File: config.mk
export PLATFORM = ihp-sg13g2
export DESIGN_NAME = sort_host_driver
export DESIGN_NICKNAME = d
export VERILOG_FILES = /design/src/rtl/sort_host_driver.sv
export SDC_FILE = /design/constraint.sdc
export NUM_CORES = 1
export LEC_CHECK = 0
export ABC_AREA = 1
export BUFFER_PORTS_ARGS = -buffer_cell sg13g2_buf_2
export CELL_PAD_IN_SITES_DETAIL_PLACEMENT = 0
export CELL_PAD_IN_SITES_GLOBAL_PLACEMENT = 1
export CORE_ASPECT_RATIO = 0.9
export CORE_MARGIN = 24
export CORE_UTILIZATION = 36
export DETAILED_ROUTE_END_ITERATION = 12
export PLACE_DENSITY = 0.76
export SLEW_MARGIN = 20
export SYNTH_ARGS = -nofsm -noshare
export SYNTH_HDL_FRONTEND = slang
export SYNTH_SLANG_ARGS = --single-unit
File: constraint.sdc
create_clock -name clk -period 0.8 [get_ports clk]
set_input_delay 0.08 -clock clk [delete_from_list [all_inputs] [get_ports clk]]
set_output_delay 0.08 -clock clk [all_outputs]
set_load 0.005 [all_outputs]
File: src/rtl/sort_host_driver.sv
// Host-side driver for the 8-entry byte sorter:
// stream in, kick the sort, stream the sorted bytes out.
module sort_host_driver #(
  parameter int ADDR_W  = 3,
  parameter int DATA_W  = 8,
  parameter int TIMEOUT = 255
) (
  input  logic              clk,
  input  logic              nrst,
  input  logic [DATA_W-1:0] in_data,
  input  logic              in_valid,
  output logic              in_ready,
  output logic [DATA_W-1:0] out_data,
  output logic              out_valid,
  input  logic              out_ready,
  output logic              out_last,
  output logic              busy,
  output logic              err_timeout,
  output logic              s_start,
  output logic              s_wr,
  output logic [ADDR_W-1:0] s_addr,
  output logic [DATA_W-1:0] s_datain,
  input  logic [DATA_W-1:0] s_dataout,
  input  logic              s_ready
);

  localparam int DEPTH = 2 ** ADDR_W;
  localparam int TW    = $clog2(TIMEOUT + 1);
  localparam logic [ADDR_W-1:0] CNT_LAST = ADDR_W'(DEPTH - 1);
  localparam logic [TW-1:0]     TMO_LAST = TW'(TIMEOUT - 1);

  typedef enum logic [2:0] {
    LOAD,
    START,
    WAIT_LO,
    WAIT_HI,
    RD_ADDR,
    RD_DATA
  } state_t;

  state_t            r_state;
  state_t            w_next;
  logic [ADDR_W-1:0] r_cnt;
  logic [ADDR_W-1:0] w_cnt;
  logic [TW-1:0]     r_tmo;
  logic [TW-1:0]     w_tmo;
  logic              r_err;
  logic              w_err;
  logic [DATA_W-1:0] r_odata;
  logic [DATA_W-1:0] w_odata;
  logic              r_ovalid;
  logic              w_ovalid;
  logic              r_olast;
  logic              w_olast;
  logic              w_in_ready;
  logic              w_wr;

  // Registers for the FSM, counters and the output stage.
  always_ff @(posedge clk or negedge nrst) begin
    if (!nrst) begin
      r_state  <= LOAD;
      r_cnt    <= '0;
      r_tmo    <= '0;
      r_err    <= 1'b0;
      r_odata  <= '0;
      r_ovalid <= 1'b0;
      r_olast  <= 1'b0;
    end else begin
      r_state  <= w_next;
      r_cnt    <= w_cnt;
      r_tmo    <= w_tmo;
      r_err    <= w_err;
      r_odata  <= w_odata;
      r_ovalid <= w_ovalid;
      r_olast  <= w_olast;
    end
  end

  // Next-state logic. The sorter read is synchronous, so the
  // first RD_DATA cycle captures s_dataout and raises out_valid.
  // Acceptance is gated by nrst so no write fires during reset.
  always_comb begin
    w_next     = r_state;
    w_cnt      = r_cnt;
    w_tmo      = r_tmo;
    w_err      = r_err;
    w_odata    = r_odata;
    w_ovalid   = r_ovalid;
    w_olast    = r_olast;
    w_in_ready = nrst & (r_state == LOAD) & s_ready;
    w_wr       = in_valid & w_in_ready;
    unique case (r_state)
      LOAD: begin
        if (w_wr) begin
          if (r_cnt == CNT_LAST) begin
            w_cnt  = '0;
            w_next = START;
          end else begin
            w_cnt = r_cnt + 1'b1;
          end
        end
      end
      START: begin
        w_tmo  = '0;
        w_next = WAIT_LO;
      end
      WAIT_LO: begin
        w_tmo = r_tmo + 1'b1;
        if (!s_ready) begin
          w_next = WAIT_HI;
        end else if (r_tmo == TMO_LAST) begin
          w_err  = 1'b1;
          w_cnt  = '0;
          w_next = LOAD;
        end
      end
      WAIT_HI: begin
        w_tmo = r_tmo + 1'b1;
        if (s_ready) begin
          w_cnt  = '0;
          w_next = RD_ADDR;
        end else if (r_tmo == TMO_LAST) begin
          w_err  = 1'b1;
          w_cnt  = '0;
          w_next = LOAD;
        end
      end
      RD_ADDR: begin
        w_next = RD_DATA;
      end
      RD_DATA: begin
        if (!r_ovalid) begin
          w_odata  = s_dataout;
          w_ovalid = 1'b1;
          w_olast  = (r_cnt == CNT_LAST);
        end else if (out_ready) begin
          w_ovalid = 1'b0;
          if (r_cnt == CNT_LAST) begin
            w_olast = 1'b0;
            w_cnt   = '0;
            w_next  = LOAD;
          end else begin
            w_cnt  = r_cnt + 1'b1;
            w_next = RD_ADDR;
          end
        end
      end
      default: begin
        w_next = LOAD;
      end
    endcase
  end

  assign in_ready    = w_in_ready;
  assign s_wr        = w_wr;
  assign s_start     = (r_state == START);
  assign s_addr      = r_cnt;
  assign s_datain    = in_data;
  assign out_data    = r_odata;
  assign out_valid   = r_ovalid;
  assign out_last    = r_olast;
  assign err_timeout = r_err;
  assign busy        = !((r_state == LOAD) && (r_cnt == '0));

endmodule
# Word level (Yosys, flattened, before mapping)
# Index checks and enable logic that the tools add are counted.
op_classes:
  n_addsub: 2
  n_reduce_logical: 13
  muxes: 27
  n_bitwise: 4
  n_eq_ne: 15
op_table:
  columns: ["cell", "count"]
  rows:
  - ["$mux 3", 15]
  - ["$pmux 3 s6", 1]
  - ["$pmux 8 s2", 1]
  - ["$ne 2x2->1 const B", 6]
  - ["$pmux 3 s4", 1]
  - ["$eq 3x3->1 const B", 3]
  - ["$add 8x1->8 const B", 1]
  - ["$eq 8x8->1 const B", 1]
  - ["$mux 1", 8]
  - ["$eq 3x2->1 const B", 2]
  - ["$logic_not 3->1", 2]
  - ["$reduce_and 3->1", 2]
  - ["$reduce_and 5->1", 1]
  - ["$ne 2x1->1 const B", 2]
  - ["$reduce_and 4->1", 1]
  - ["$reduce_bool 2->1", 2]
  - ["$reduce_bool 4->1", 1]
  - ["$add 3x1->3 const B", 1]
  - ["$and 1x1->1", 3]
  - ["$eq 3x1->1 const B", 1]
  - ["$pmux 1 s2", 1]
  - ["$reduce_and 2->1", 1]
  - ["$reduce_or 2->1", 1]
  - ["$logic_and 1x1->1", 1]
  - ["other kinds (2)", 2]
word_totals:
  out_inout_bits: 26
  inputBits: 21
  elab_cells: 68
  ff_bits: 25

# Depth between registers and ports, before layout
# Gate-level depths: netlist of run 1.
depth:
  word_depth: 6
  ltp_mapped: 10
  ltp_nobuf: 10

# Worst setup path after synthesis of run 1
# No wires, ideal clock.
synth_timing:
  path_type: "reg2reg"
  from: "register r_state[0]"
  to: "register r_odata[0] (netlist: out_data[0])"
  path_stages_with_launch: 8
  setup_time_ns: 0.118
  required_ns: 0.682
  arrival_ns: 0.734
  setup_slack_ns: -0.052
  path_buffers: 1
  period_less_slack_ns: 0.852
  cell_sequence: "dfrbpq_1 inv_4 nor2_2 inv_2 nor2_2 nand2_2 buf_8 mux2_1"
synth_via:
  elab_chain_len: 2
synth_rtl:
  columns: ["element", "line", "text"]
  rows:
  - ["from (decl)", "41", "state_t r_state;"]
  - ["from (signal assigned)", "69", "r_state <= w_next;"]
  - ["$eq 3x3->1", "92", "unique case (r_state)"]
  - ["$reduce_and 2->1 (no line)", null, null]
  - ["to (signal assigned)", "73", "r_odata <= w_odata;"]
  - ["to (decl)", "49", "logic [DATA_W-1:0] r_odata;"]
# No other way between the ends.
# A chain may end at the register's enable or synchronous reset.

# Final worst setup path of run 1
layout_timing:
  from: "register r_state[2]"
  to: "output port s_wr"
layout_via:
  elab_chain_len: 4
layout_rtl:
  columns: ["element", "line", "text"]
  rows:
  - ["$logic_not 3->1", "90", "w_in_ready = nrst & (r_state == LOAD) & s_ready;"]
  - ["$and 1x1->1 (2 in series)", "90", null]
  - ["$and 1x1->1", "91", "w_wr = in_valid & w_in_ready;"]
  - ["to (decl)", "20", "output logic s_wr,"]
# No other way between the ends.

==> results of run 1 <==
cell type report:
cell class,count,area (sq um)
Sequential cell,25,1234
Multi-Input combinational cell,106,1089
Fill cell,393,3132
Inverter,24,161.5
Clock inverter,3,16.33
Timing Repair Buffer,100,899.9
Clock buffer,5,72.58
path summary, 6_finish.rpt:
kind | from | endpoint | slack [ns] | cells past startpoint
worst max register to register | r_state[1]$_DFFE_PN0P_ | r_state[2]$_DFFE_PN0P_ | -0.14 | 8
min in group asynchronous | nrst | out_last$_DFFE_PN0P_ | 0.20 | 2
worst min-delay path | s_dataout[6] | out_data[6]$_DFFE_PN0P_ | 0.08 | 2
worst min register to register | err_timeout$_DFFE_PN0P_ | err_timeout$_DFFE_PN0P_ | 0.29 | 1
worst max-delay path | r_state[2]$_DFFE_PN0P_ | s_wr | -0.15 | 6
max in group asynchronous | nrst | r_tmo[6]$_DFFE_PN0P_ | 0.27 | 3
state kept, by name, indices dropped and copies added (netlist names):
| signal | cells |
|---|---|
| r_state | 3 |
| err_timeout | 1 |
| s_addr | 3 |
| out_data | 8 |
| out_last | 1 |
| r_tmo | 8 |
| out_valid | 1 |
report_power, final:
part / internal [mW] / total [mW] / switching [mW]
combinational: 1.12 / 2.30 / 1.18
clock: 0.243 / 0.521 / 0.279
sequential: 2.16 / 2.30 / 0.135
cell usage after synthesis:
library cell / n / area share (%)
nand2b_2: 1 / 0.58
buf_8: 1 / 0.95
a22oi_1: 2 / 0.87
a21oi_2: 1 / 0.58
nand2_1: 30 / 8.8
nor2_2: 5 / 2.2
o21ai_1: 8 / 2.9
inv_4: 2 / 0.88
a21o_1: 1 / 0.51
inv_1: 18 / 3.9
nand2b_1: 2 / 0.73
nand4_1: 3 / 1.3
mux2_1: 8 / 5.8
nor3_1: 6 / 2.2
buf_1: 8 / 2.3
nand2_2: 6 / 2.6
buf_2: 1 / 0.36
inv_2: 4 / 1.2
nor2_1: 8 / 2.3
a21oi_1: 11 / 4.0
nand3_1: 11 / 4.0
and2_1: 1 / 0.36
nor3_2: 2 / 1.3
dfrbpq_1: 25 / 49
per-stage QoR:
stage	utilization, %	hold slack, ns	std cells	total power [mW]
floorplan	-	0.1770	165	3.272
global placement	47.14	0.1600	239	3.990
detailed placement	47.14	0.1600	239	4.052
CTS	51.24	0.06951	262	4.894
global route	52.58	0.05964	263	5.484
finish	52.58	0.07549	263	5.122
kinds of logic after synthesis:
kind of cell,synth area share (%)
AO/OA/AOI/OAI,8.896
flip-flops,49.24
multiplexers,5.835
buffers and inverters,9.628
AND/OR/NAND/NOR,26.40
routing by layer:
metal / wire length [um] / part of all wire, %
Metal5: 0 / 0
Metal2: 3468 / 61
Metal3: 2048 / 36
Metal4: 131 / 2.3
what timing repair did:
| item | CTS | global route |
|---|---|---|
| cloned | 0 | 0 |
| endpoints found under the setup margin | 28 | 29 |
| setup buffers | 19 | 4 |
| resized for setup | 15 | 16 |
| pin swaps | 12 | 5 |
| hold buffers | 0 | 0 |
==> qor.csv, run 1 <==
metric,value,unit
"Max FO, Critical Path",2,
Relative slew margins,90.12,%
Post-Syn Area,0.002488,sq mm
starting density of the core,37.66,%
critical path's top delay family,simple AND/OR/NAND/NOR gates,
Metal4 Use GR,0,%
CP peak stage delay,0.20,ns
synthesized area per cell,15.08,sq um
core area,0.006604,sq mm
"commonest non-fill, non-tap cell in the layout",buf_1,
RSZ-0062 raised after global routing,yes,
Rows,20,
CP startpoint kind,flip-flop,
CTS tree,done,
Mapped Cells,165,
design area,0.003473,sq mm
GR Layer Usage Metal2,12.68,%
H-tree levels,2,
Slew Limit Fails,0,
Max Cap Viol,0,
Setup TNS,-2.902,ns
n_taps,0,
die height,126.9,um
WP data required,0.72,ns
largest net degree at the start of global routing,9,
count of final hold-check violations,0,
max-fanout violation count,0,
DR vias,1383,
Layout area overhead,39.61,%
post-synth cell types,24,
hold crit path type,in2reg,
Placer Congestion,0.4554,
WP data arrival,0.87,ns
Setup crit end kind,primary output,
CTS buffer count,5,
Final period util,118.6,%
root buf cell,buf_4,
Max Freq,1.054,GHz
clk sinks,25,
dpl ws,-0.1286,ns
Static Leak,216.4,nW
sequential element share of the synthesized area,49.24,%
Pwr per Cell Area,1475,mW/mm^2
Final nets,283,
Max Root-Sink Buffers,2,
Worst VDD drop,17300,uV
final setup violating endpoints,29,
DIE AREA,0.01720,sq mm
first-pass iteration count of the detailed router,4,
Residual DRC,0,
Final WS setup,-0.1490,ns
most frequent cells in the layout,"buf_1, buf_2, nand2_1, dfrbpq_1, inv_1",
first-pass GRT wire length,8805,um
Detailed Route WL,5648,um
1st-iter DRT viols,110,
routed wire length per instance,21.48,um
failing checks,setup timing,
Synth Warn #,1,
hpwl dp,4311,um
"Slowest-stage cell, CP",dfrbpq_2,
die width,135.6,um
vias in the first global route,1464,
Layout Skew,0.006021,ns
post-route minimum period,0.9490,ns
DP Area,0.003114,sq mm
Crit Path Category,reg2out,
gr usage total,4.583,%
crit-path cells,nor3_2 -> inv_2 -> buf_1 -> nor2_2 -> and2_1 -> buf_2,
Worst Max-Slew Pin Slew,0.2477,ns
"CTS clk-pin slew, worst paths",0.05,ns
Syn Nets,186,
global routing's busiest layer,Metal2,
# IOs,47,
ANT cells,0,
Yosys reg bits,25,
Worst-Skew Late Latency,0.20,ns
share of layout cells above drive strength 1,36.50,%
Metal3 usage,6.368,%
initial antenna violation count,0,
IO Port Bufs,30,
DRT antenna net count,0,
global route overflow,0,
Via density,5.259,
CP bufs+invs,3,
status,"finished, violations left",
(Power assumes the default switching activity.)
==> run 2, diff against run 1 <==
--- a/config.mk
+++ b/config.mk
@@ -15,5 +15,5 @@
 export DETAILED_ROUTE_END_ITERATION = 12
 export PLACE_DENSITY = 0.76
-export SLEW_MARGIN = 20
+export SLEW_MARGIN = 40
 export SYNTH_ARGS = -nofsm -noshare
 export SYNTH_HDL_FRONTEND = slang
==> constraint.sdc (replaced) <==
create_clock -name clk -period 0.8 [get_ports clk]
set_input_delay 0.04 -clock clk [delete_from_list [all_inputs] [get_ports clk]]
set_output_delay 0.04 -clock clk [all_outputs]
set_load 0.005 [all_outputs]
==> run 2 against run 1 <==
  * The flow still finishes with violations (setup timing)
  * Count of clock-buffer cells in the layout stayed put
  * Global-route usage increased by 0.065 points
  * Register-to-register slack worse by 0.04 ns
  * Setup slack lost 0.030 ns
  * Largest cell class unchanged
  * Non-clock buffer count grew 3
  * Flip-flop and latch count unchanged
  * Clock power is 3% higher
  * First-iteration DRC count shrank 24%
  * Total power increased by 0.24%
  * Via count is 1.4% higher
  * Final cell count up 1.1%
  * Utilization grew 0.55 points
==> qor.csv, run 2 (same netlist as run 1, synthesis figures left out) <==
metric,value,unit
WP data required,0.89,ns
first-pass GRT wire length,8820,um
failing checks,setup timing,
DRT antenna net count,0,
IO Port Bufs,30,
core area,0.006604,sq mm
Slew Limit Fails,0,
design area,0.003509,sq mm
CP startpoint kind,flip-flop,
Residual DRC,0,
reg-to-reg critical path startpoint,r_state[1]$_DFFE_PN0P_,
DIE AREA,0.01720,sq mm
"Max FO, Critical Path",4,
final setup violating endpoints,29,
gr usage total,4.648,%
dpl ws,-0.1195,ns
Final nets,286,
n_taps,0,
Layout Skew,0.005376,ns
most frequent cells in the layout,"buf_1, buf_2, nand2_1, dfrbpq_1, inv_1",
WL Metal2,3550,um
routed wire length per instance,21.88,um
Relative slew margins,89.58,%
Crit Path Category,reg2reg,
Static Leak,212.1,nW
DR vias,1403,
post-route minimum period,0.9786,ns
vias in the first global route,1433,
Max Cap Viol,0,
largest net degree at the start of global routing,9,
Placer Congestion,0.4488,
Final Util,53.13,%
CTS tree,done,
Via density,5.274,
"CTS clk-pin slew, worst paths",0.05,ns
status,"finished, violations left",
r2r setup slk,-0.18,ns
Final period util,122.3,%
share of layout cells above drive strength 1,38.35,%
Max Freq,1.022,GHz
die height,126.9,um
CP Launch Point,r_state[1]$_DFFE_PN0P_,
die width,135.6,um
Worst Max-Slew Pin Slew,0.2613,ns
count of final hold-check violations,0,
Setup crit end kind,flip-flop,
H-tree levels,2,
hpwl dp,4313,um
wire length on Metal4,83,um
# IOs,47,
Detailed Route WL,5821,um
WP data arrival,1.07,ns
hold crit path type,in2reg,
Pwr per Cell Area,1463,mW/mm^2
RSZ-0062 raised after global routing,yes,
Worst VDD drop,11810,uV
first-pass iteration count of the detailed router,4,
FF-to-FF path depth,8,
Max Root-Sink Buffers,2,
Rows,20,
"commonest non-fill, non-tap cell in the layout",buf_1,
CTS buffer count,5,
Final WS setup,-0.1786,ns
Layout area overhead,41.06,%
initial antenna violation count,0,
ANT cells,0,
1st-iter DRT viols,84,
Worst-Skew Late Latency,0.20,ns
root buf cell,buf_4,
worst reg2reg endpoint,r_state[0]$_DFFE_PN0P_,
clk sinks,25,
total power draw,5.134,mW
Metal3 routed WL,2187,um
CP endpoint,r_state[0]$_DFFE_PN0P_,
starting density of the core,37.66,%
max-fanout violation count,0,
global route overflow,0,
DP Area,0.003099,sq mm
-- run 2: metal layers --
metal / share of wire (%) / vias to the layer above / GRT usage (%)
Metal1: - / 748 / -
Metal2: 61 / 636 / 12.44
Metal3: 38 / 19 / 6.789
Metal4: 1.4 / 0 / 0
Metal5: 0 / - / 0
-- run 2: stage by stage --
stage                     cells  hold slack (ns)  setup TNS, ns
final                       266          0.03031         -2.950
after global routing        266          0.01997         -4.817
after CTS                   262          0.02565         -2.443
after detailed placement    237          0.08002         -1.452
after global placement      237          0.08002         -1.058
after floorplan             165           0.1335       -0.08286
-- run 2: timing repair --
action                     in CTS  in global routing
setup endpoints to repair      29                 29
resized for setup              20                 18
pin swaps                      19                 12
setup buffers                  21                  9
hold buffers                    0                  0
-- run 2: worst max-delay path, stage by stage, from the launching register on --
cell      delay [ns]
dfrbpq_2        0.21
buf_8           0.09
inv_8           0.02
nor2_2          0.09
nand3_1         0.18
buf_1           0.12
o21ai_1         0.05
o21ai_1         0.08
nand2_1         0.04
-- run 2: worst min path at each step --
| stage | cells after the start | end | from | slack, ns |
|---|---|---|---|---|
| after detailed placement | 0 | s_datain[1] | in_data[1] | 0.08 |
| after CTS | 2 | out_data[2]$_DFFE_PN0P_ | s_dataout[2] | 0.03 |
| after global routing | 2 | out_data[1]$_DFFE_PN0P_ | s_dataout[1] | 0.02 |
| after global placement | 0 | s_datain[1] | in_data[1] | 0.08 |
| final | 2 | out_data[2]$_DFFE_PN0P_ | s_dataout[2] | 0.03 |
| after floorplan | 1 | s_datain[0] | in_data[0] | 0.13 |
-- run 2: final cells by class --
cell class,instances,area (sq um)
Multi-Input combinational cell,106,1147
Fill cell,398,3095
Inverter,24,161.5
Sequential cell,25,1234
Clock buffer,5,72.58
Clock inverter,3,16.33
Timing Repair Buffer,103,878.2
-- run 2: where the power goes --
group / internal (mW) / switching (mW)
Sequential: 2.16 / 0.145
Combinational: 1.03 / 1.25
Clock: 0.243 / 0.296
Total: 3.44 / 1.69
==> run 3, diff against run 2 <==
PLACE_DENSITY = 0.75   (was 0.76)
==> run 3 against run 2 <==
  * Non-clock buffer count down 7
  * Largest power group unchanged
  * Sequential power up 2%
  * Maximum frequency up 4.6%
  * First-iteration DRC count down 14%
  * Critical endpoint is now r_state[2]$_DFFE_PN0P_
  * Hold slack worse by 0.0078 ns
  * Clock power about the same
  * The flow still finishes with violations (setup timing)
  * Final area down 2.9%
  * Total power down 2.0%
  * Count of clock-buffer cells in the layout unchanged
==> qor.csv, run 3 (same netlist as run 1, synthesis figures left out) <==
metric,value,unit
Worst Max-Slew Pin Slew,0.2147,ns
cts hold-fix bufs,0,
share of layout cells above drive strength 1,33.59,%
post-route minimum period,0.9355,ns
CP bufs+invs,3,
clk sinks,25,
initial antenna violation count,0,
CTS buffer count,5,
Worst VDD drop,8324,uV
CP Launch Point,r_state[1]$_DFFE_PN0P_,
worst hold start,s_dataout[0],
reg-to-reg critical path startpoint,r_state[1]$_DFFE_PN0P_,
Crit Path Category,reg2reg,
Max Cap Viol,0,
vias in the first global route,1389,
Relative slew margins,91.44,%
Via density,5.371,
WP data arrival,1.02,ns
Sequential Area,0.001237,sq mm
ANT cells,0,
Max Root-Sink Buffers,2,
WP data required,0.88,ns
1st-iter DRT viols,72,
CP startpoint kind,flip-flop,
crit-path cells,buf_8 -> nor2_2 -> inv_2 -> buf_1 -> nor3_2 -> nor3_1 -> o21ai_1 -> nand2_1,
Final nets,279,
DIE AREA,0.01720,sq mm
Slew Limit Fails,0,
Final WS setup,-0.1355,ns
Layout area overhead,36.91,%
DR vias,1391,
Final period util,116.9,%
failing checks,setup timing,
Placer Congestion,0.4778,
routed wire length per instance,22.31,um
RSZ-0062 raised after global routing,yes,
Setup crit end kind,flip-flop,
global route overflow,0,
Final Non-Filler Cells,259,
"Slowest-stage cell, CP",dfrbpq_2,
Residual DRC,0,
final setup violating endpoints,27,
Static Leak,217.8,nW
Layout Skew,0.01204,ns
"Max FO, Critical Path",4,
hold crit path type,in2reg,
n_taps,0,
first-pass iteration count of the detailed router,4,
Pwr per Cell Area,1478,mW/mm^2
status,"finished, violations left",
die width,135.6,um
CP peak stage delay,0.23,ns
first-pass GRT wire length,8568,um
"commonest non-fill, non-tap cell in the layout",buf_1,
most frequent cells in the layout,"buf_1, buf_2, nand2_1, inv_1, dfrbpq_1",
IO Port Bufs,30,
gr usage total,4.465,%
H-tree levels,2,
core area,0.006604,sq mm
area of the multi-input gates,0.001085,sq mm
# IOs,47,
critical path's top delay family,simple AND/OR/NAND/NOR gates,
starting density of the core,37.66,%
largest net degree at the start of global routing,9,
hpwl dp,4560,um
DP Cell Count,237,
Final Util,51.57,%
Worst-Skew Late Latency,0.20,ns
"CTS clk-pin slew, worst paths",0.06,ns
die height,126.9,um
root buf cell,buf_4,
Rows,20,
count of final hold-check violations,0,
Fill cells,393,
dpl ws,-0.1273,ns
DRT antenna net count,0,
Max Freq,1.069,GHz
max-fanout violation count,0,
Detailed Route WL,5778,um
CTS tree,done,
-- run 3: changes by cell type in the layout (fill, tap and decap cells not counted), sizes merged --
cell | previous run | this run
buf | 108 | 101
-- run 3: final cells by class --
type	instances	area share, %
Sequential cell	25	36.33
Clock inverter	3	0.4795
Clock buffer	5	2.131
Multi-Input combinational cell	106	31.86
Inverter	24	4.475
Timing Repair Buffer	96	24.72
-- run 3: worst paths after layout --
kind	to	slack, ns	depth (start not counted)
setup / recovery	r_state[2]$_DFFE_PN0P_	-0.14	8
hold / removal	out_data[0]$_DFFE_PN0P_	0.02	2
setup reg to reg	r_state[2]$_DFFE_PN0P_	-0.14	8
hold reg to reg	err_timeout$_DFFE_PN0P_	0.29	1
max in group asynchronous	out_data[2]$_DFFE_PN0P_	0.33	3
min in group asynchronous	r_state[0]$_DFFE_PN0P_	0.17	2
-- run 3: per-layer routing --
metal   track usage, %  vias up  wire length [um]
Metal5               0        -                 0
Metal3           6.347       28              2125
Metal1               -      745                 -
Metal2           12.17      618              3558
Metal4               0        0                95
-- run 3: power by group --
| part | switching, mW | internal (mW) |
|---|---|---|
| Sequential | 0.172 | 2.17 |
| Clock | 0.299 | 0.243 |
| Combinational | 1.12 | 1.02 |
-- run 3: metrics by stage --
stage	power, mW	cell area, sq um	hold slack, ns	TNS [ns]
3_3_place_gp	4.097	3117	0.08002	-0.9444
4_1_cts	4.843	3317	0.02571	-2.308
3_5_place_dp	4.171	3117	0.08002	-1.189
2_1_floorplan	3.272	2506	0.1335	-0.08286
5_1_grt	5.334	3406	0.01677	-4.114
6_report	5.032	3406	0.02249	-2.669
-- run 3: repair_timing --
item                       CTS  global route
pin swaps                   11             6
gates resized for setup      8            14
setup endpoints to repair   28            29
setup buffers               10             7
